The PDK used here is ASAP7 with modified .lib files: the timing, capacitance and power values were changed, while the .lef, .gds and wire RC files are unchanged. All results below are for the modified .lib, and differ from what the original PDK gives.

==> config.mk <==
export PLATFORM = asap7
export DESIGN_NAME = sms_timing_ring
export DESIGN_NICKNAME = d
export VERILOG_FILES = /design/src/rtl/sms_timing_pkg.sv /design/src/rtl/sms_edge_detect.sv /design/src/rtl/sms_timing_ring.sv
export SDC_FILE = /design/constraint.sdc
export NUM_CORES = 1
export LEC_CHECK = 0
export BUFFER_PORTS_ARGS = -buffer_cell BUFx3_ASAP7_75t_R
export CAP_MARGIN = 20
export CORE_AREA = 1 1 6.6 6.8
export CORNER = TC
export CTS_BUF_LIST = BUFx8_ASAP7_75t_R
export DETAILED_ROUTE_END_ITERATION = 16
export DIE_AREA = 0 0 7.6 7.8
export PLACE_DENSITY = 0.79
export SKIP_LAST_GASP = 1
export SLEW_MARGIN = 20
export SYNTH_ARGS = -nofsm -noshare
export SYNTH_HDL_FRONTEND = slang
export SYNTH_SLANG_ARGS = --single-unit
export TC_NLDM_LIB_FILES = /design/modified/asap7sc7p5t_AO_RVT_TT_nldm_211120.lib /design/modified/asap7sc7p5t_INVBUF_RVT_TT_nldm_220122.lib /design/modified/asap7sc7p5t_OA_RVT_TT_nldm_211120.lib /design/modified/asap7sc7p5t_SIMPLE_RVT_TT_nldm_211120.lib /design/modified/asap7sc7p5t_SEQ_RVT_TT_nldm_220123.lib
==> constraint.sdc <==
# times in ps, capacitances in fF
create_clock -name clk -period 340 [get_ports clk]
set_input_delay 51 -clock clk [delete_from_list [all_inputs] [get_ports clk]]
set_output_delay 51 -clock clk [all_outputs]
set_load 2 [all_outputs]
==> src/rtl/sms_timing_pkg.sv <==
// Shared definitions for the memory-cycle timing ring: controller states
// and the default ring geometry (positions per cycle, clocks per position).
package sms_timing_pkg;

    localparam int TR_RING_LEN = 10;
    localparam int TR_DIV      = 4;

    typedef enum logic [1:0] {
        IDLE   = 2'd0,
        RUN    = 2'd1,
        SINGLE = 2'd2
    } ring_state_e;

endpackage

==> src/rtl/sms_edge_detect.sv <==
// Registered rising-edge detector for card-level pushbutton/step inputs.
// The previous level is held in a flop; the pulse is high during the clk
// in which the input is sampled 1 after having been sampled 0.
module sms_edge_detect (
    input  logic clk,
    input  logic reset_n,
    input  logic din,
    output logic rise
);

    logic din_prev_r;

    // Remember the level seen at the previous clock edge.
    always_ff @(posedge clk or negedge reset_n) begin
        if (!reset_n) begin
            din_prev_r <= 1'b0;
        end else begin
            din_prev_r <= din;
        end
    end

    assign rise = din & ~din_prev_r;

endmodule

==> src/rtl/sms_timing_ring.sv <==
// Memory-cycle timing ring: a one-hot ring of RING_LEN positions, each held
// for DIV master clocks. Supports continuous run, single-cycle step and a
// clean halt that always lets the current cycle finish.
module sms_timing_ring
    import sms_timing_pkg::*;
#(
    parameter int RING_LEN = TR_RING_LEN,
    parameter int DIV      = TR_DIV
) (
    input  logic                clk,
    input  logic                reset_n,
    input  logic                run,
    input  logic                step,
    input  logic                halt,
    output logic [RING_LEN-1:0] t,
    output logic                cycle_end,
    output logic                busy,
    output logic [7:0]          cycle_cnt
);

    localparam int                    DIV_W      = (DIV > 1) ? $clog2(DIV) : 1;
    localparam logic [DIV_W-1:0]      DIV_LAST   = DIV_W'(DIV - 1);
    localparam logic [DIV_W-1:0]      DIV_PENULT = DIV_W'((DIV > 1) ? (DIV - 2) : 0);
    localparam logic [DIV_W-1:0]      DIV_INC    = DIV_W'(1);
    localparam logic                  DIV_ONE    = (DIV == 1) ? 1'b1 : 1'b0;
    localparam logic [RING_LEN-1:0]   T_FIRST    = RING_LEN'(1);

    ring_state_e         state_r;
    logic [RING_LEN-1:0] t_r;
    logic [DIV_W-1:0]    div_r;
    logic                busy_r;
    logic                cycle_end_r;
    logic [7:0]          cycle_cnt_r;

    logic                step_rise_s;
    logic                at_end_s;
    logic                pre_end_s;

    sms_edge_detect u_step_edge (
        .clk     (clk),
        .reset_n (reset_n),
        .din     (step),
        .rise    (step_rise_s)
    );

    // Detect the cycle boundary now (at_end_s) and one clk ahead (pre_end_s),
    // so that cycle_end can be a registered pulse aligned with the boundary.
    always_comb begin
        at_end_s = busy_r & t_r[RING_LEN-1] & (div_r == DIV_LAST);
        if (div_r == DIV_LAST) begin
            // Next clk rotates; with DIV=1 the new position is also its last clk.
            pre_end_s = busy_r & DIV_ONE & t_r[RING_LEN-2];
        end else begin
            pre_end_s = busy_r & t_r[RING_LEN-1] & (div_r == DIV_PENULT);
        end
    end

    // Ring controller: start/stop decisions, divider, ring rotation and counter.
    always_ff @(posedge clk or negedge reset_n) begin
        if (!reset_n) begin
            state_r     <= IDLE;
            t_r         <= '0;
            div_r       <= '0;
            busy_r      <= 1'b0;
            cycle_end_r <= 1'b0;
            cycle_cnt_r <= 8'd0;
        end else begin
            case (state_r)
                IDLE: begin
                    div_r       <= '0;
                    cycle_end_r <= 1'b0;
                    if (run && !halt) begin
                        state_r <= RUN;
                        t_r     <= T_FIRST;
                        busy_r  <= 1'b1;
                    end else if (step_rise_s && !halt) begin
                        state_r <= SINGLE;
                        t_r     <= T_FIRST;
                        busy_r  <= 1'b1;
                    end else begin
                        state_r <= IDLE;
                        t_r     <= '0;
                        busy_r  <= 1'b0;
                    end
                end
                RUN, SINGLE: begin
                    cycle_end_r <= pre_end_s;
                    if (at_end_s) begin
                        cycle_cnt_r <= cycle_cnt_r + 8'd1;
                        div_r       <= '0;
                        if ((state_r == RUN) && run && !halt) begin
                            // Back-to-back cycle with no idle gap.
                            t_r <= T_FIRST;
                        end else begin
                            state_r <= IDLE;
                            t_r     <= '0;
                            busy_r  <= 1'b0;
                        end
                    end else if (div_r == DIV_LAST) begin
                        div_r <= '0;
                        t_r   <= {t_r[RING_LEN-2:0], t_r[RING_LEN-1]};
                    end else begin
                        div_r <= div_r + DIV_INC;
                    end
                end
                default: begin
                    state_r     <= IDLE;
                    t_r         <= '0;
                    div_r       <= '0;
                    busy_r      <= 1'b0;
                    cycle_end_r <= 1'b0;
                end
            endcase
        end
    end

    assign t         = t_r;
    assign cycle_end = cycle_end_r;
    assign busy      = busy_r;
    assign cycle_cnt = cycle_cnt_r;

endmodule

==> asap7_excerpts/config.mk <==
# Some lines of asap7/config.mk
# A value set with ?= is a default, which the design's own settings replace.
export DONT_USE_CELLS          = *x1p*_ASAP7* *xp*_ASAP7*
export DONT_USE_CELLS          += SDF* ICG*
export MIN_ROUTING_LAYER       ?= M2
export MIN_CLK_ROUTING_LAYER   ?= M4
export MAX_ROUTING_LAYER       ?= M7
==> asap7_excerpts/tech.lef <==
# Some lines of asap7/lef/asap7_tech_1x_201209.lef
LAYER M2
  TYPE ROUTING ;
  DIRECTION HORIZONTAL ;
  WIDTH 0.018 ;
  PITCH 0.045 0.036 ;
END M2
LAYER M3
  TYPE ROUTING ;
  DIRECTION VERTICAL ;
  PITCH 0.036 ;
  WIDTH 0.018 ;
END M3
LAYER M4
  TYPE ROUTING ;
  DIRECTION HORIZONTAL ;
  PITCH 0.048 ;
  WIDTH 0.024 ;
END M4
LAYER M5
  TYPE ROUTING ;
  DIRECTION VERTICAL ;
  PITCH 0.048 ;
  WIDTH 0.024 ;
END M5
LAYER M6
  TYPE ROUTING ;
  DIRECTION HORIZONTAL ;
  PITCH 0.064 ;
  WIDTH 0.032 ;
END M6
LAYER M7
  TYPE ROUTING ;
  DIRECTION VERTICAL ;
  PITCH 0.064 ;
  WIDTH 0.032 ;
  TYPE ROUTING ;
  DIRECTION VERTICAL ;
END M7
# Some lines of asap7/lef/asap7sc7p5t_28_R_1x_220121a.lef
SITE asap7sc7p5t
  CLASS CORE ;
  SIZE 0.054 BY 0.270 ;
END asap7sc7p5t
==> asap7_excerpts/setRC.tcl <==
# Some lines of asap7/setRC.tcl
# Resistance in kohm and capacitance in fF, per um of wire. Final timing uses extracted values instead.
set_layer_rc -layer M2 -resistance 4.62311E-02 -capacitance 1.84542E-01
set_layer_rc -layer M3 -resistance 3.63251E-02 -capacitance 1.53955E-01
set_layer_rc -layer M4 -resistance 2.03083E-02 -capacitance 1.89434E-01
set_layer_rc -layer M5 -resistance 1.93005E-02 -capacitance 1.71593E-01
set_layer_rc -layer M6 -resistance 1.18619E-02 -capacitance 1.76146E-01
set_layer_rc -layer M7 -resistance 1.25311E-02 -capacitance 1.47030E-01
set_wire_rc -signal -resistance 3.23151E-02 -capacitance 1.73323E-01
set_wire_rc -clock -resistance 5.13971E-02 -capacitance 1.44549E-01
==> asap7_excerpts/modified/cells.lib <==
/* modified .lib: these are not the original PDK's values */
/* An excerpt, not the whole library; the values are the modified ones that the flow read. It holds,
   for a selection of cell families, the type with the most total area after synthesis of the first
   run. It also covers part of the worst setup path after synthesis of the first run. Some of that
   path's arcs have their delay table, with only the index points near the path's slews and loads.
   Where several tables fit an arc's edges, the slowest sets its delay; tables that set no delay on
   this path are left out. Further tables are examples, with their first few index points only.
   Units and nominal conditions, the same in each file, are given once. Everything else is left out.
   */
/* /design/modified/asap7sc7p5t_AO_RVT_TT_nldm_211120.lib (modified) */
library (asap7sc7p5t_AO_RVT_TT_nldm_211120) {
  delay_model : table_lookup;
  capacitive_load_unit (1,ff);
  leakage_power_unit : "1pW";
  time_unit : "1ps";
  voltage_unit : "1V";
  nom_voltage : 0.7;
  lu_table_template (delay_template_7x7_x1) {
    variable_1 : input_net_transition;
    variable_2 : total_output_net_capacitance;
  }
  cell (AO21x1_ASAP7_75t_R) {
    area : 0.08748;
    leakage_power () {
      value : 70.3731;
    }
    pin (Y) {
      direction : output;
      function : "(A1 * A2) + (B)";
      timing () {
        related_pin : "A1";
        timing_sense : positive_unate;
        timing_type : combinational;
        cell_rise (delay_template_7x7_x1) {
          index_1 ("5, 10, 20");
          index_2 ("0.72, 1.44, 2.88");
          values ( \
            "14.6408, 17.5144, 22.7361", \
            "15.6136, 18.4858, 23.7027", \
            "17.4006, 20.2759, 25.5034" \
          );
        }
      }
    }
    pin (A1) {
      direction : input;
      capacitance : 0.633868;
    }
    pin (A2) {
      direction : input;
      capacitance : 0.649823;
    }
    pin (B) {
      direction : input;
      capacitance : 0.65064;
    }
  }
}
/* /design/modified/asap7sc7p5t_INVBUF_RVT_TT_nldm_220122.lib (modified) */
library (asap7sc7p5t_INVBUF_RVT_TT_nldm_211120) {
  lu_table_template (delay_template_7x7_x1) {
    variable_1 : input_net_transition;
    variable_2 : total_output_net_capacitance;
  }
  power_lut_template (power_template_7x7_x1) {
    variable_1 : input_transition_time;
    variable_2 : total_output_net_capacitance;
  }
  cell (BUFx2_ASAP7_75t_R) {
    area : 0.0729;
    leakage_power () {
      value : 126.876;
    }
    pin (Y) {
      direction : output;
      function : "A";
    }
    pin (A) {
      direction : input;
      capacitance : 0.534279;
    }
  }
  cell (BUFx6f_ASAP7_75t_R) {
    area : 0.1458;
    pin (Y) {
      direction : output;
      function : "A";
      timing () {
        related_pin : "A";
        timing_sense : positive_unate;
        timing_type : combinational;
        cell_fall (delay_template_7x7_x1) {
          index_1 ("5, 10, 20, 40");
          index_2 ("2.88, 5.76");
          values ( \
            "17.5999, 20.0958", \
            "19.6312, 22.1292", \
            "23.599, 26.0616", \
            "30.2738, 32.8586" \
          );
        }
      }
    }
    pin (A) {
      direction : input;
      capacitance : 1.20287;
    }
  }
  cell (INVx1_ASAP7_75t_R) {
    area : 0.04374;
    leakage_power () {
      value : 30.1837;
    }
    pin (Y) {
      direction : output;
      function : "!A";
      timing () {
        related_pin : "A";
        timing_sense : negative_unate;
        timing_type : combinational;
        cell_rise (delay_template_7x7_x1) {
          index_1 ("5, 10");
          index_2 ("0.72, 1.44, 2.88");
          values ( \
            "4.76593, 6.79046, 10.7471", \
            "6.00256, 8.01497, 11.9459" \
          );
        }
      }
      internal_power () {
        related_pin : "A";
        rise_power (power_template_7x7_x1) {
          index_1 ("5, 10");
          index_2 ("0.72, 1.44");
          values ( \
            "0.0765929, 0.0785969", \
            "0.0732293, 0.0751199" \
          );
        }
      }
    }
    pin (A) {
      direction : input;
      capacitance : 0.607529;
    }
  }
}
/* /design/modified/asap7sc7p5t_OA_RVT_TT_nldm_211120.lib (modified) */
library (asap7sc7p5t_OA_RVT_TT_nldm_211120) {
  lu_table_template (delay_template_7x7_x1) {
    variable_1 : input_net_transition;
    variable_2 : total_output_net_capacitance;
  }
  power_lut_template (power_template_7x7_x1) {
    variable_1 : input_transition_time;
    variable_2 : total_output_net_capacitance;
  }
  cell (OAI22x1_ASAP7_75t_R) {
    area : 0.1458;
    leakage_power () {
      value : 149.552;
    }
    pin (Y) {
      direction : output;
      function : "(!A1 * !A2) + (!B1 * !B2)";
      timing () {
        related_pin : "A1";
        timing_sense : negative_unate;
        timing_type : combinational;
        cell_rise (delay_template_7x7_x1) {
          index_1 ("5, 10");
          index_2 ("0.72, 1.44, 2.88");
          values ( \
            "11.3565, 14.6076, 20.9553", \
            "12.7266, 15.9873, 22.3869" \
          );
        }
      }
      internal_power () {
        related_pin : "B2";
        when : "(!A1 * A2 * !B1)";
        rise_power (power_template_7x7_x1) {
          index_1 ("5, 10, 20");
          index_2 ("0.72, 1.44");
          values ( \
            "0.248872, 0.249415", \
            "0.244932, 0.245027", \
            "0.241613, 0.242925" \
          );
        }
      }
    }
    pin (A1) {
      direction : input;
      capacitance : 1.08097;
    }
    pin (A2) {
      direction : input;
      capacitance : 1.22028;
    }
    pin (B1) {
      direction : input;
      capacitance : 0.988535;
    }
    pin (B2) {
      direction : input;
      capacitance : 1.13301;
    }
  }
}
/* /design/modified/asap7sc7p5t_SIMPLE_RVT_TT_nldm_211120.lib (modified) */
library (asap7sc7p5t_SIMPLE_RVT_TT_nldm_211120) {
  lu_table_template (delay_template_7x7_x1) {
    variable_1 : input_net_transition;
    variable_2 : total_output_net_capacitance;
  }
  cell (AND2x2_ASAP7_75t_R) {
    area : 0.08748;
    leakage_power () {
      value : 80.8844;
    }
    pin (Y) {
      direction : output;
      function : "(A * B)";
      timing () {
        related_pin : "A";
        timing_sense : positive_unate;
        timing_type : combinational;
        cell_rise (delay_template_7x7_x1) {
          index_1 ("5, 10, 20");
          index_2 ("1.44, 2.88, 5.76");
          values ( \
            "19.2292, 22.775, 28.9356", \
            "20.4278, 23.963, 30.1472", \
            "22.7123, 26.2414, 32.4099" \
          );
        }
      }
    }
    pin (A) {
      direction : input;
      capacitance : 0.45916;
    }
    pin (B) {
      direction : input;
      capacitance : 0.500006;
    }
  }
  cell (NAND2x1_ASAP7_75t_R) {
    area : 0.08748;
    leakage_power () {
      value : 87.5861;
    }
    pin (Y) {
      direction : output;
      function : "(!A) + (!B)";
      timing () {
        related_pin : "A";
        timing_sense : negative_unate;
        timing_type : combinational;
        cell_rise (delay_template_7x7_x1) {
          index_1 ("5, 10");
          index_2 ("0.72, 1.44");
          values ( \
            "7.05643, 9.07208", \
            "8.2229, 10.3047" \
          );
        }
      }
    }
    pin (A) {
      direction : input;
      capacitance : 0.891165;
    }
    pin (B) {
      direction : input;
      capacitance : 0.891298;
    }
  }
  cell (NOR2x1_ASAP7_75t_R) {
    area : 0.08748;
    leakage_power () {
      value : 58.2646;
    }
    pin (Y) {
      direction : output;
      function : "(!A * !B)";
      timing () {
        related_pin : "A";
        timing_sense : negative_unate;
        timing_type : combinational;
        cell_rise (delay_template_7x7_x1) {
          index_1 ("5, 10, 20");
          index_2 ("0.72, 1.44");
          values ( \
            "10.9205, 14.2217", \
            "12.6897, 16.017", \
            "15.4987, 19.2011" \
          );
        }
      }
    }
    pin (A) {
      direction : input;
      capacitance : 0.851156;
    }
    pin (B) {
      direction : input;
      capacitance : 0.864603;
    }
  }
  cell (OR3x1_ASAP7_75t_R) {
    area : 0.08748;
    leakage_power () {
      value : 87.92;
    }
    pin (Y) {
      direction : output;
      function : "(A) + (B) + (C)";
      timing () {
        related_pin : "C";
        timing_sense : positive_unate;
        timing_type : combinational;
        cell_fall (delay_template_7x7_x1) {
          index_1 ("10, 20, 40");
          index_2 ("0.72, 1.44");
          values ( \
            "32.8536, 36.918", \
            "35.2136, 39.2724", \
            "39.381, 43.4797" \
          );
        }
      }
    }
    pin (A) {
      direction : input;
      capacitance : 0.644745;
    }
    pin (B) {
      direction : input;
      capacitance : 0.602838;
    }
    pin (C) {
      direction : input;
      capacitance : 0.603149;
    }
  }
  cell (OR4x2_ASAP7_75t_R) {
    area : 0.11664;
    pin (Y) {
      direction : output;
      function : "(A) + (B) + (C) + (D)";
      timing () {
        related_pin : "A";
        timing_sense : positive_unate;
        timing_type : combinational;
        cell_fall (delay_template_7x7_x1) {
          index_1 ("10, 20");
          index_2 ("2.88, 5.76, 11.52");
          values ( \
            "52.1825, 60.5318, 74.1038", \
            "54.661, 63.0342, 76.6019" \
          );
        }
      }
      timing () {
        related_pin : "D";
        timing_sense : positive_unate;
        timing_type : combinational;
        cell_fall (delay_template_7x7_x1) {
          index_1 ("20, 40, 80");
          index_2 ("1.44, 2.88, 5.76");
          values ( \
            "54.6312, 59.9446, 68.3335", \
            "58.4308, 63.758, 72.119", \
            "64.7493, 70.1773, 78.681" \
          );
        }
      }
    }
    pin (A) {
      direction : input;
      capacitance : 0.647735;
    }
    pin (B) {
      direction : input;
      capacitance : 0.601219;
    }
    pin (C) {
      direction : input;
      capacitance : 0.597673;
    }
    pin (D) {
      direction : input;
      capacitance : 0.616654;
    }
  }
  cell (TIEHIx1_ASAP7_75t_R) {
    area : 0.04374;
    leakage_power () {
      value : 0.868065;
    }
    pin (H) {
      direction : output;
      function : "1";
    }
  }
  cell (XNOR2x2_ASAP7_75t_R) {
    area : 0.16038;
    leakage_power () {
      value : 153.749;
    }
    pin (Y) {
      direction : output;
      function : "(A * B) + (!A * !B)";
      timing () {
        related_pin : "B";
        timing_sense : negative_unate;
        timing_type : combinational;
        when : "!A";
        cell_rise (delay_template_7x7_x1) {
          index_1 ("10, 20");
          index_2 ("1.44, 2.88");
          values ( \
            "37.7665, 41.9326", \
            "41.5572, 45.7548" \
          );
        }
      }
    }
    pin (A) {
      direction : input;
      capacitance : 0.885116;
    }
    pin (B) {
      direction : input;
      capacitance : 0.855717;
    }
  }
}
/* /design/modified/asap7sc7p5t_SEQ_RVT_TT_nldm_220123.lib (modified) */
library (asap7sc7p5t_SEQ_RVT_TT_nldm_220123) {
  lu_table_template (delay_template_7x7) {
    variable_1 : input_net_transition;
    variable_2 : total_output_net_capacitance;
  }
  power_lut_template (passive_power_template_7x1) {
    variable_1 : input_transition_time;
  }
  cell (DFFASRHQNx1_ASAP7_75t_R) {
    area : 0.37908;
    leakage_power () {
      value : 216.416;
    }
    pin (QN) {
      direction : output;
      function : "IQN";
      timing () {
        related_pin : "CLK";
        timing_sense : non_unate;
        timing_type : rising_edge;
        cell_fall (delay_template_7x7) {
          index_1 ("5, 10, 20");
          index_2 ("0.72, 1.44, 2.88");
          values ( \
            "37.6677, 41.8558, 48.3956", \
            "38.9, 43.0977, 49.6407", \
            "41.3173, 45.5162, 52.0605" \
          );
        }
      }
    }
    pin (CLK) {
      direction : input;
      capacitance : 0.453641;
      internal_power () {
        when : "(!D * !RESETN * !SETN * !QN)";
        rise_power (passive_power_template_7x1) {
          index_1 ("5, 10");
          values ( \
            "0.226962, 0.224492" \
          );
        }
      }
    }
    pin (D) {
      direction : input;
      capacitance : 0.550445;
    }
    pin (RESETN) {
      direction : input;
      capacitance : 0.724994;
    }
    pin (SETN) {
      direction : input;
      capacitance : 1.05786;
    }
    ff (IQN,IQNN) {
      clear : "!SETN";
      clocked_on : "CLK";
      next_state : "!D";
      preset : "!RESETN";
    }
  }
}
# results with the modified .lib
======== After elaboration in Yosys (flattened, before gate mapping) ========
Cells that the tools add are included.
word-level totals
  register bits after elaboration ......... 25
  bits in latches ......................... 0
  RAM bits ................................ 0
  ROM bits ................................ 0
  input port bits ......................... 5
  output and inout bits ................... 20
  logic and storage cells ................. 51
  memories ................................ 0
operators by class
  $add $sub $neg .......................... 2
  $mul .................................... 0
  divide/modulo/power cells ............... 0
  magnitude comparators ................... 0
  equality and inequality tests ........... 7
  shift-type cells ........................ 0
  muxes and demuxes ....................... 21
  bitwise logic cells ..................... 5
  reductions and logical operators ........ 9
operator list
  operator               number
  $mux W10               2
  $pmux W10 S2           1
  $mux W2                7
  $mux W1                9
  $add A8 B1 Y8 const B  1
  $eq A2 B2 Y1 const B   3
  $and A1 B1 Y1          4
  $logic_and A1 B1 Y1    4
  $ne A2 B2 Y1 const B   2
  $pmux W2 S2            1
  $reduce_and A2 Y1      2
  $ne A3 B3 Y1 const B   1
  $add A2 B1 Y2 const B  1
  $eq A2 B1 Y1 const B   1
  $logic_not A2 Y1       1
  $pmux W1 S2            1
  $reduce_or A2 Y1       1
  $logic_not A1 Y1       1
  $not A1 Y1             1

======== Depth between registers and ports, before layout ========
Gate-level depths: netlist of the first run.
  word-level depth ........................ 6
  mapped depth ............................ 6
  depth with buffers taken out ............ 4

======== By module ========
Synthesis of the first run repeated with hierarchy kept, for this count alone.
unflattened totals
  cell total of the unflattened synthesis .. 106
  area, all modules ....................... 16.971 µm²
by module, submodules not included
  module           instances  cells each  area an instance (µm²)  seq. area each (µm²)
  sms_timing_ring  1          103         16.402                  9.098
  sms_edge_detect  1          3           0.569                   0.379

======== Least setup slack after synthesis of the first run ========
Ideal clock, no wire load.
  path kind ............................... register to register
  from .................................... register div_r[0]
  to ...................................... register cycle_cnt_r[4] (netlist: cycle_cnt[4])
  setup time .............................. 14.6 ps
  arrival time ............................ 255.0 ps
  required time ........................... 325.4 ps
  setup slack ............................. 70.5 ps
  stages on the path, launching flop included .. 6
  buffers on the path ..................... 1
  period minus slack after synthesis ...... 269.5 ps
  cells stage by stage .................... DFFASRHQNx1 BUFx6f OR4x2 OR4x2 OR3x1 XNOR2x2
on the way
  cells in the longest elaborated chain, start to end .. 3
ends and longest elaborated chain
  what                         RTL line                text
  start: declaration           sms_timing_ring.sv:30   logic [DIV_W-1:0] div_r;
  start signal: assignment     sms_timing_ring.sv:103  div_r <= div_r + DIV_INC;
  $eq A2 B2 Y1                 sms_timing_ring.sv:49   at_end_s = busy_r & t_r[RING_LEN-1] & (div_r == DIV_LAST);
  $and A1 B1 Y1                sms_timing_ring.sv:49
  $reduce_and A2 Y1 (no line)  n/a
  end signal: assignment       sms_timing_ring.sv:89   cycle_cnt_r <= cycle_cnt_r + 8'd1;
  end: declaration             sms_timing_ring.sv:33   logic [7:0] cycle_cnt_r;
Every way passes these cells.
A chain may end at the register's enable or synchronous reset.

======== Worst setup path in the final report of the first run ========
Ends and elaborated chain as after synthesis.

======== Use of the excerpt's cells after synthesis of the first run ========
cells by type
  library cell                   number  area (µm²)
  DFFASRHQNx1                    25      9.477
  OAI22x1                        9       1.312
  INVx1                          26      1.137
  XNOR2x2                        7       1.123
  AND2x2                         4       0.350
  OR3x1                          4       0.350
  OR4x2                          2       0.233
  AO21x1                         2       0.175
  NAND2x1                        2       0.175
  NOR2x1                         2       0.175
  BUFx2                          2       0.146
  BUFx6f                         1       0.146
  TIEHIx1                        1       0.044
  types not in the excerpt (12)  17      2.129
  total                          104     16.971

======== Slew, load and delay along the worst setup path after synthesis of the first run ========
Ideal clock, no wire load.
start of the path
  path kind ............................... register to register
  clock arrival at the launching flip-flop .. 0.0 ps
arcs
  library cell  arc      transitions  input transition (ps)  fanout  load capacitance (fF)  arc delay (ps)  arrival at the output (ps)
  DFFASRHQNx1   CLK->QN  rise->fall   0.0                    1       1.20                   39.2            39.2
  BUFx6f        A->Y     fall->fall   18.4                   7       4.85                   24.7            63.9
  OR4x2         A->Y     fall->fall   11.5                   8       5.15                   59.1            123.0
  OR4x2         D->Y     fall->fall   34.5                   3       1.98                   59.4            182.4
  OR3x1         C->Y     fall->fall   21.7                   1       0.76                   35.8            218.2
  XNOR2x2       B->Y     fall->rise   14.2                   1       0.55                   36.8            255.0
at the end point
  arrival time ............................ 255.0 ps
  required time ........................... 325.4 ps
  setup slack ............................. 70.5 ps

# results with the modified .lib
==> results of run 1 <==
==> metrics by stage <==
stage | util (%) | cells | hold WS, ps
final | 68.6 | 195 | 6.31
after global routing | 68.6 | 195 | 5.53
after CTS | 68.6 | 195 | 6.32
after detailed placement | 66.8 | 191 | 47.9
after global placement | 66.8 | 191 | 47.9
after floorplan | - | 128 | 35.8
==> sequential cells by signal, summed over array words and instances, names as in the netlist <==
signal,count
busy,1
cycle_cnt,8
cycle_end,1
div_r,2
state_r,2
t,10
u_step_edge.din_prev_r,1
==> Yosys cell counts <==
library cell  number  area share, %
NAND2x1            2            1.0
NOR2x1             2            1.0
OAI22x1            9            7.7
OR4x2              2            1.4
OR5x1              2            1.4
TIEHIx1            1           0.26
XOR2x2             2            1.9
AND2x2             4            2.1
AND5x1             1           0.69
OA21x2             1           0.60
INVx1             26            6.7
XNOR2x2            7            6.6
BUFx2              2           0.86
OA22x2             1           0.86
AO21x1             2            1.0
OR3x1              4            2.1
BUFx6f             1           0.86
DFFASRHQNx1       25             56
AO22x1             1           0.77
AO32x1             1           0.69
XNOR2x1            1            1.0
AND4x1             1           0.60
AOI22x1            1           0.86
OAI21x1            2            1.4
OR4x1              3            1.8
==> final cells by class <==
class | instances | area [um2] | area share, %
flip-flops and latches | 25 | 9.48 | 43.8
multi-input cells | 49 | 6.02 | 27.8
repair buffers | 24 | 2.10 | 9.71
well taps | 42 | 1.22 | 5.66
inverters | 26 | 1.14 | 5.26
tie cells | 25 | 1.09 | 5.06
clock buffers | 3 | 0.525 | 2.43
clock inverters | 1 | 0.0437 | 0.202
==> worst reg2reg max path: stages, from the launching register on <==
cell and delay [ps]:
DFFASRHQNx1 60, OR4x2 71, OR4x2 62, OR3x1 37, XNOR2x2 38
==> worst max-delay path by stage <==
stage / start / endpoint / slack [ps] / depth (start not counted)
2_1_floorplan: div_r[0] / cycle_cnt[4] / 70 / 5
3_3_place_gp: div_r[0] / cycle_cnt[4] / 68 / 4
5_1_grt: div_r[0] / cycle_cnt[4] / 56 / 4
6_report: div_r[0] / cycle_cnt[4] / 60 / 4
3_5_place_dp: div_r[0] / cycle_cnt[4] / 62 / 4
4_1_cts: div_r[0] / cycle_cnt[4] / 61 / 4
==> cells by family (layout without fill, tap and decap cells) <==
logic type / Yosys count / count (layout) / share of synthesized area (%)
flops: 25 / 25 / 55.8
buf+inv: 29 / 54 / 8.42
compound gates: 18 / 18 / 13.9
xor+xnor: 10 / 10 / 9.54
simple gates: 21 / 21 / 12.0
other cells: 1 / 25 / 0.258
==> per-layer routing <==
layer / wire, um / track usage [%]
M3: 134 / 12.0
M7: 0 / 0
M2: 104 / 13.2
M6: 0 / 0
M4: 21 / 1.72
M5: 11 / 2.33
==> where the power goes <==
group	internal [uW]	switching (uW)	leakage (uW)	total, uW
Clock	29.6	25.6	0.000681	55.2
Combinational	44.7	58.7	0.00866	103
Sequential	84.1	31.0	0.00289	115
Total	158	115	0.0122	274
==> metrics.cfg, run 1 <==
[clocking]
tritoncts=built
cts_max_level=1
cts_setup_buffers=0
cts.path.max_buffers=2
clkLatencyLatePin_ps=51
cts_buffers=3
ctsResizeCount=0
cts_root_buf=BUFx8
path_clk_slew_ps=18
postCtsHoldBufs=0
clkSinkCount=25

[placement]
routabilityCongestion=0.500
place_area_um2=21.1
portBuffers=24
dp_worst_setup_slack_ps=62.2
dp_hpwl_um=203

[die]
start_util_pct=53.8
rows=21
dieWidth_um=7.60
num_io_pins=25
core-area_um2=31.5
die_y_um=7.80
design.die.area_um2=59.3

[synthesis]
synthCells=104
synth.distinct_cells=25
synth-seq-cells=25
yosysSeqAreaShare_pct=55.8
syn_area_um2=17.0
syn_avg_cell_area_um2=0.163
yosys_warnings=1

[cells_and_area]
fin_nets=159
synthToLayoutAreaGrowth_pct=27.4
nFillCells=163
final_cell_area_um2=21.6
final_common_cell=INVx1
final_cell_mix=INVx1 (27), DFFASRHQNx1 (25), TIEHIx1 (25)
n_antenna_cell=0
final_layout_size_suffix_gt1_share_pct=28.8

[worst_setup_path]
slowest_stage=OR4x2
rrSetupSlack_ps=60
cp-start-kind=flop
reg2reg_depth=4
worstReg2RegEnd=cycle_cnt[4]
crit_path_max_fanout=8
crit_type=reg2reg
crit_chain=OR4x2 -> OR4x2 -> OR3x1 -> XNOR2x2
cp-end-kind=flop
slowest_delay_ps=70
crit_family=simple AND/OR/NAND/NOR gates
arrival_ps=318
cp_num_buf_inv=0
required_ps=378
r2r_start=div_r[0]
path_common_cell=OR4x2

[timing]
period_needed_ps=280
setup_slack_ps=60.4
fmax_mhz=3580
hold_viol=0
maxSlewHeadroom_pct=60.7
final-setup-viol-count=0
rsz0062_at_grt=false
slew_viol_final=0
worst_pin_slew_ps=126
skew_ps=2.04
setup_tns_ps=0
period_share_pct=82.2

[routing]
routed_wl_um=271
dr_total_vias=1052
ant_nets=0
drt_iter0_drc=13
route.detailed.drc=0
wl_per_cell_um=1.39
via_per_inst=5.39
dr.pass1.iters=3

[global_route]
overflow=0
grt_max_degree=26
grt_pass1_wl_um=458
grt_pass1_vias=1054
grt_use_total_pct=5.92

[worst_hold_path]
hold_end=u_step_edge.din_prev_r
whs_path_depth=1
hold_start=step
hold_path.class=in2reg

[power_and_ir_drop]
power_uw=274
power_density_nw_per_um2=12700
leakage_uw=0.0122
ir_drop_v=0.00836

[run]
cap_viol_max_count=0

[outcome]
status=finished clean

No activity file was read; power rests on OpenSTA's default activity.
==> run 2: changes to the inputs <==
Settings changed: ABC_AREA set to 1, CORE_AREA 1 1 6.6 6.8 to 1 1 7 7.2, DIE_AREA 0 0 7.6 7.8 to 0 0 8 8.2, PLACE_DENSITY 0.79 to 0.8.
Clock period 340 ps to 270 ps, I/O delays scaled along.
# results with the modified .lib
==> run 2 against run 1 <==
Worst setup slack improved by 5.1 ps. Clock skew rose by 0.35 ps. Core utilization rose by 2.5 points. Global-route usage rose by 0.56 points. Wire length rose by 18%. Critical path type unchanged. Register-to-register slack improved by 5 ps. Final area rose by 16%. Power fell by 31%. Largest cell class unchanged. Worst hold slack got worse by 1.4 ps.
==> metrics.cfg, run 2 <==
[power_and_ir_drop]
power_uw=188  ; was 274 uW
leakage_uw=0.0145  ; was 0.0122 uW
p_int_uw=114  ; was 158 uW
comb_power_share_pct=23.0  ; was 37.8%
seqPwrFrac_pct=37.4  ; was 42.0%
power.switching_uw=74.0  ; was 115 uW
power_density_nw_per_um2=7500  ; was 12700 nW/um2
ir_drop_v=0.00356  ; was 0.00836 V
clockPowerShare_pct=39.6  ; was 20.2%
switching_share_pct=39.4  ; was 42.1%

[clocking]
clkLatencyLatePin_ps=52  ; was 51 ps
tritoncts=built  ; unchanged
ctsResizeCount=0  ; unchanged
cts.path.max_buffers=2  ; unchanged
cts_max_level=1  ; unchanged
path_clk_slew_ps=20  ; was 18 ps
cts_root_buf=BUFx8  ; unchanged
postCtsHoldBufs=1  ; was 0
clkSinkCount=25  ; unchanged
cts_setup_buffers=0  ; unchanged
cts_buffers=3  ; unchanged

[timing]
holdWs_ps=4.96  ; was 6.31 ps
hold_viol=0  ; unchanged
rsz0062_at_grt=false  ; unchanged
period_needed_ps=205  ; was 280 ps
setup_tns_ps=0  ; unchanged
skew_ps=2.38  ; was 2.04 ps
maxSlewHeadroom_pct=70.6  ; was 60.7%
period_share_pct=75.8  ; was 82.2%
fmax_mhz=4890  ; was 3580 MHz
final-setup-viol-count=0  ; unchanged
worst_pin_slew_ps=94.0  ; was 126 ps
slew_viol_final=0  ; unchanged

[synthesis]
yosys-top-cells-count=INVx1 (38), NAND2x1 (34), DFFASRHQNx1 (25)  ; was INVx1 (26), DFFASRHQNx1 (25), OAI22x1 (9)
yosysSeqAreaShare_pct=47.2  ; was 55.8%
synth_most_common_cell=INVx1  ; unchanged
synth-seq-cells=25  ; unchanged
syn_area_um2=20.1  ; was 17.0 um2
synth-xor-area-share_pct=3.34  ; was 9.54%
synth_ff_type=DFFASRHQNx1  ; unchanged
synth_top_area_share_pct=47.2  ; was 55.8%
synthAdderAreaFrac_pct=0  ; unchanged
yosys_warnings=1  ; unchanged
yosys.area_share.simple_pct=25.8  ; was 12.0%
synth.distinct_cells=21  ; was 25
synth_comb_area_leader=simple AND/OR/NAND/NOR gates  ; was compound AO/OA/AOI/OAI gates
synthCells=146  ; was 104
yosys-top-cells-area=DFFASRHQNx1 (47%), NAND2x1 (15%), INVx1 (8.3%), OAI22x1 (7.3%), NAND2x2 (3.6%)  ; was DFFASRHQNx1 (56%), OAI22x1 (7.7%), INVx1 (6.7%), XNOR2x2 (6.6%), AND2x2 (2.1%)
ys_async_sr_fraction_pct=100  ; unchanged
syn_avg_cell_area_um2=0.138  ; was 0.163 um2
yosysTopAreaCell=DFFASRHQNx1  ; unchanged
synth_compound_area_share_pct=13.2  ; was 13.9%

[die]
num_io_pins=25  ; unchanged
dieWidth_um=8  ; was 7.60 um
start_util_pct=56.9  ; was 53.8%
rows=22  ; was 21
die_y_um=8.20  ; was 7.80 um
core-area_um2=35.3  ; was 31.5 um2
design.die.area_um2=65.6  ; was 59.3 um2

[routing]
via_per_inst=5.42  ; was 5.39
dr.pass1.iters=2  ; was 3
m3_length_um=171  ; was 134 um
wl_m2_um=111  ; was 104 um
routed_wl_um=321  ; was 271 um
wl_per_cell_um=1.33  ; was 1.39 um
dr_wl_m4_um=29  ; was 21 um
ant_nets=0  ; unchanged
dr_total_vias=1311  ; was 1052
drt_iter0_drc=23  ; was 13
route.detailed.drc=0  ; unchanged

[placement]
portBuffers=24  ; unchanged
dp_hpwl_um=255  ; was 203 um
routabilityCongestion=0.514  ; was 0.500

[cells_and_area]
largest_reg_flops=10  ; unchanged
seq_area_um2=9.48  ; unchanged
fin_nets=204  ; was 159
nFillCells=196  ; was 163
final_common_cell=INVx1  ; unchanged
multiInputGateArea_um2=8.51  ; was 6.02 um2
n_antenna_cell=0  ; unchanged
synthToLayoutAreaGrowth_pct=24.7  ; was 27.4%
final_core_util_pct=71.0  ; was 68.6%
final_cell_mix=INVx1 (38), NAND2x1 (34), DFFASRHQNx1 (25), TIEHIx1 (25), BUFx3 (24)  ; was INVx1 (27), DFFASRHQNx1 (25), TIEHIx1 (25)
final_layout_size_suffix_gt1_share_pct=21.7  ; was 28.8%

[global_route]
overflow=0  ; unchanged
grt_pass1_wl_um=565  ; was 458 um
grt_max_degree=26  ; unchanged
grt_pass1_vias=1293  ; was 1054
grt_use_total_pct=6.48  ; was 5.92%

[run]
cap_viol_max_count=0  ; unchanged

[worst_setup_path]
arrival_ps=244  ; was 318 ps
cp-start-kind=flop  ; unchanged
crit_type=reg2reg  ; unchanged
slowest_stage=DFFASRHQNx1  ; was OR4x2
r2r_start=state_r[0]  ; was div_r[0]
cp_num_buf_inv=2  ; was 0
cp-end-kind=flop  ; unchanged
crit_path_max_fanout=12  ; was 8
crit_chain=INVx1 -> NAND2x1 -> NAND2x2 -> NAND2x1 -> OR2x2 -> INVx1 -> AOI21x1  ; was OR4x2 -> OR4x2 -> OR3x1 -> XNOR2x2
slowest_delay_ps=53  ; was 70 ps
crit_family=simple AND/OR/NAND/NOR gates  ; unchanged
rrSetupSlack_ps=65  ; was 60 ps
required_ps=309  ; was 378 ps
critical_path.startpoint=state_r[0]  ; was div_r[0]

[worst_hold_path]
hold_path.class=in2async  ; was in2reg

[outcome]
status=finished clean  ; unchanged

==> run 2: final timing paths <==
kind / end / cells after the start
max reg2reg: t[0] / 7
max in group asynchronous: t[2] / 1
max: t[0] / 7
min: cycle_cnt[3] / 1
min reg2reg: t[1] / 1
min in group clk: u_step_edge.din_prev_r / 2
==> run 2: layout make-up <==
| cell class | instances | area share (%) |
|---|---|---|
| Sequential cell | 25 | 37.8 |
| Multi-Input combinational cell | 77 | 34.0 |
| Timing Repair Buffer | 25 | 8.67 |
| Inverter | 42 | 7.62 |
| Tap cell | 44 | 5.12 |
| Tie cell | 25 | 4.36 |
| Clock buffer | 3 | 2.09 |
| Clock inverter | 1 | 0.349 |
==> run 2: power by group through the flow <==
stage | sequential (uW) | combinational, uW | clock [uW]
after global routing | 70.6 | 46.0 | 77.2
after CTS | 70.3 | 43.6 | 75.2
after detailed placement | 72.1 | 43.1 | 0
after floorplan | 71.2 | 34.8 | 0
after global placement | 71.5 | 41.8 | 0
final | 70.3 | 43.2 | 74.4
==> run 2: layer usage <==
metal	up-vias	share of wire, %	GRT usage (%)
M4	14	9.0	2.09
M5	0	2.8	1.78
M6	0	0	0
M7	-	0	0
M3	64	53	13.9
M2	727	35	13.8
M1	506	-	-
==> run 2: cells by family (layout without fill, tap and decap cells) <==
kind of cell           after synthesis  after routing
AND/OR/NAND/NOR                     52             52
XOR/XNOR                             4              4
flip-flops                          25             25
buffers and inverters               43             71
AO/OA/AOI/OAI                       21             21
other                                1             25
==> run 2: per-stage QoR <==
| stage | area, um2 | cells | setup slack, ps |
|---|---|---|---|
| 3_5_place_dp | 24.4 | 237 | 67.1 |
| 2_1_floorplan | 21.1 | 170 | 109 |
| 3_3_place_gp | 24.4 | 237 | 73.2 |
| 6_report | 25.1 | 242 | 65.4 |
| 5_1_grt | 25.1 | 242 | 56.5 |
| 4_1_cts | 25.1 | 242 | 65.2 |
==> run 2: worst reg2reg max path: stages (launching register included) <==
cell and delay (ps):
DFFASRHQNx1 53, INVx1 10, NAND2x1 13, NAND2x2 12
NAND2x1 45, OR2x2 42, INVx1 7, AOI21x1 10
==> run 3: changes to the inputs <==
Settings changed: CORE_AREA 1 1 7 7.2 to 1 1 7.3 7.5, DIE_AREA 0 0 8 8.2 to 0 0 8.3 8.5, PLACE_DENSITY 0.8 to 0.77.
Clock period 270 ps to 178 ps, I/O delays scaled along.
# results with the modified .lib
==> run 3 against run 2 <==
Clock power grew 45%. Sequential share of layout area shrank 0.88 points. Core utilization shrank 5.1 points. Sequential power grew 51%. Final area is 2.4% higher. Via count is 1.4% higher. Clock-buffer cell count did not move. Wire length unchanged. Combinational power is 68% higher. Worst hold slack got worse by 1.3 ps. Global-route usage is 0.34 points lower. Worst setup slack worse by 62 ps. Critical path type is now reg2out. Largest cell class unchanged.
==> metrics.cfg, run 3 (synthesized netlist as in run 2, its figures left out) <==
[outcome]
status=finished clean  ; unchanged

[worst_setup_path]
crit_type=reg2out  ; was reg2reg
arrival_ps=148  ; was 244 ps
cp-start-kind=flop  ; unchanged
required_ps=151  ; was 309 ps
crit_path_max_fanout=4  ; was 12
cp-end-kind=primary output  ; was flop

[clocking]
cts.path.max_buffers=2  ; unchanged
path_clk_slew_ps=19  ; was 20 ps
cts_root_buf=BUFx8  ; unchanged
cts_buffers=3  ; unchanged
cts_max_level=1  ; unchanged
clkLatencyLatePin_ps=51  ; was 52 ps
clkSinkCount=25  ; unchanged
tritoncts=built  ; unchanged

[cells_and_area]
nFillCells=220  ; was 196
final_common_cell=INVx1  ; unchanged
seq_area_um2=9.48  ; unchanged
final_cell_area_um2=25.7  ; was 25.1 um2
largest_reg_flops=10  ; unchanged
synthToLayoutAreaGrowth_pct=27.7  ; was 24.7%
final_layout_size_suffix_gt1_share_pct=24.5  ; was 21.7%
n_antenna_cell=0  ; unchanged
final_cell_mix=INVx1 (37), NAND2x1 (34), BUFx3 (27)  ; was INVx1 (38), NAND2x1 (34), DFFASRHQNx1 (25), TIEHIx1 (25), BUFx3 (24)
final_core_util_pct=66.0  ; was 71.0%
multiInputGateArea_um2=8.51  ; unchanged
fin_nets=210  ; was 204

[die]
dieWidth_um=8.30  ; was 8 um
num_io_pins=25  ; unchanged
die_y_um=8.50  ; was 8.20 um
core-area_um2=38.9  ; was 35.3 um2
start_util_pct=51.6  ; was 56.9%
design.die.area_um2=70.6  ; was 65.6 um2
rows=23  ; was 22

[routing]
ant_nets=0  ; unchanged
dr.pass1.iters=3  ; was 2
wl_per_cell_um=1.28  ; was 1.33 um
route.detailed.drc=0  ; unchanged
dr_total_vias=1329  ; was 1311
routed_wl_um=321  ; unchanged
wl_m2_um=117  ; was 111 um
highest_layer=M5  ; unchanged
drt_iter0_drc=21  ; was 23
via_per_inst=5.32  ; was 5.42
m3_length_um=166  ; was 171 um
dr_wl_m4_um=28  ; was 29 um

[global_route]
grt_pass1_wl_um=542  ; was 565 um
overflow=0  ; unchanged
grt_use_total_pct=6.14  ; was 6.48%
grt_pass1_vias=1319  ; was 1293
grt_max_degree=26  ; unchanged

[timing]
slew_viol_final=0  ; unchanged
rsz0062_at_grt=true  ; was false
hold_viol=0  ; unchanged
period_needed_ps=174
fmax_mhz=5740
worst_pin_slew_ps=87.0  ; was 94.0 ps
period_share_pct=97.9
maxSlewHeadroom_pct=72.8  ; was 70.6%
skew_ps=2.16  ; was 2.38 ps
final-setup-viol-count=0  ; unchanged

[placement]
place_area_um2=24.7  ; was 24.4 um2
routabilityCongestion=0.499  ; was 0.514
dp_hpwl_um=253  ; was 255 um
portBuffers=24  ; unchanged

[power_and_ir_drop]
ir_drop_v=0.00550  ; was 0.00356 V
leakage_uw=0.0153  ; was 0.0145 uW
power_density_nw_per_um2=11200  ; was 7500 nW/um2

[worst_hold_path]
hold_path.class=in2reg  ; was in2async

[run]
cap_viol_max_count=0  ; unchanged

[run 3: critical path: stages, from the launching register on]
cell	delay [ps]
DFFASRHQNx1	55
INVx1	17
BUFx3	24
[run 3: stage by stage]
| stage | hold slack (ps) | total power (uW) | setup slack, ps | TNS, ps | instances |
|---|---|---|---|---|---|
| CTS | 0.580 | 288 | 1.26 | 0 | 247 |
| detailed placement | 36.7 | 180 | 8.29 | 0 | 241 |
| global placement | 36.3 | 179 | 13.2 | 0 | 241 |
| global route | 3.98 | 298 | -1.59 | -1.59 | 250 |
| finish | 3.66 | 287 | 3.65 | 0 | 250 |
| floorplan | 11.5 | 161 | 17.3 | 0 | 170 |
[run 3: repair_timing]
action,CTS,global route
endpoints found under the setup margin,0,3
hold buffers,2,1
endpoints found under the hold margin,26,1
resized for setup,0,1
setup buffers,0,2
[run 3: where the power goes]
part | switching [uW] | internal (uW) | total [uW]
clock network | 51.4 | 56.8 | 108
logic | 47.8 | 24.9 | 72.7
registers | 9.84 | 96.6 | 106
total | 109 | 178 | 287
[run 3: layer usage]
| layer | up-vias | global-route usage [%] |
|---|---|---|
| M1 | 519 | - |
| M7 | - | 0 |
| M2 | 729 | 12.9 |
| M3 | 66 | 12.8 |
| M4 | 15 | 2.32 |
| M5 | 0 | 1.99 |
| M6 | 0 | 0 |
[run 3: final timing paths]
kind / start / endpoint / slack [ps] / depth (start not counted)
max in group asynchronous: reset_n / div_r[0] / 147 / 2
setup / recovery: cycle_cnt[2] / cycle_cnt[2] / 4 / 2
hold / removal: run / state_r[1] / 4 / 3
hold reg to reg: t[0] / t[1] / 44 / 1
setup reg to reg: t[9] / cycle_cnt[3] / 6 / 7
min in group asynchronous: reset_n / cycle_cnt[2] / 9 / 2
[run 3: cell type report]
| class | instances | share of cell area, % |
|---|---|---|
| timing repair buffer | 31 | 10.6 |
| sequential | 25 | 36.9 |
| inverter | 42 | 7.50 |
| tap | 46 | 5.23 |
| tie | 25 | 4.26 |
| clock inverter | 1 | 0.227 |
| clock buffer | 3 | 2.05 |
| multi-input combinational | 77 | 33.2 |
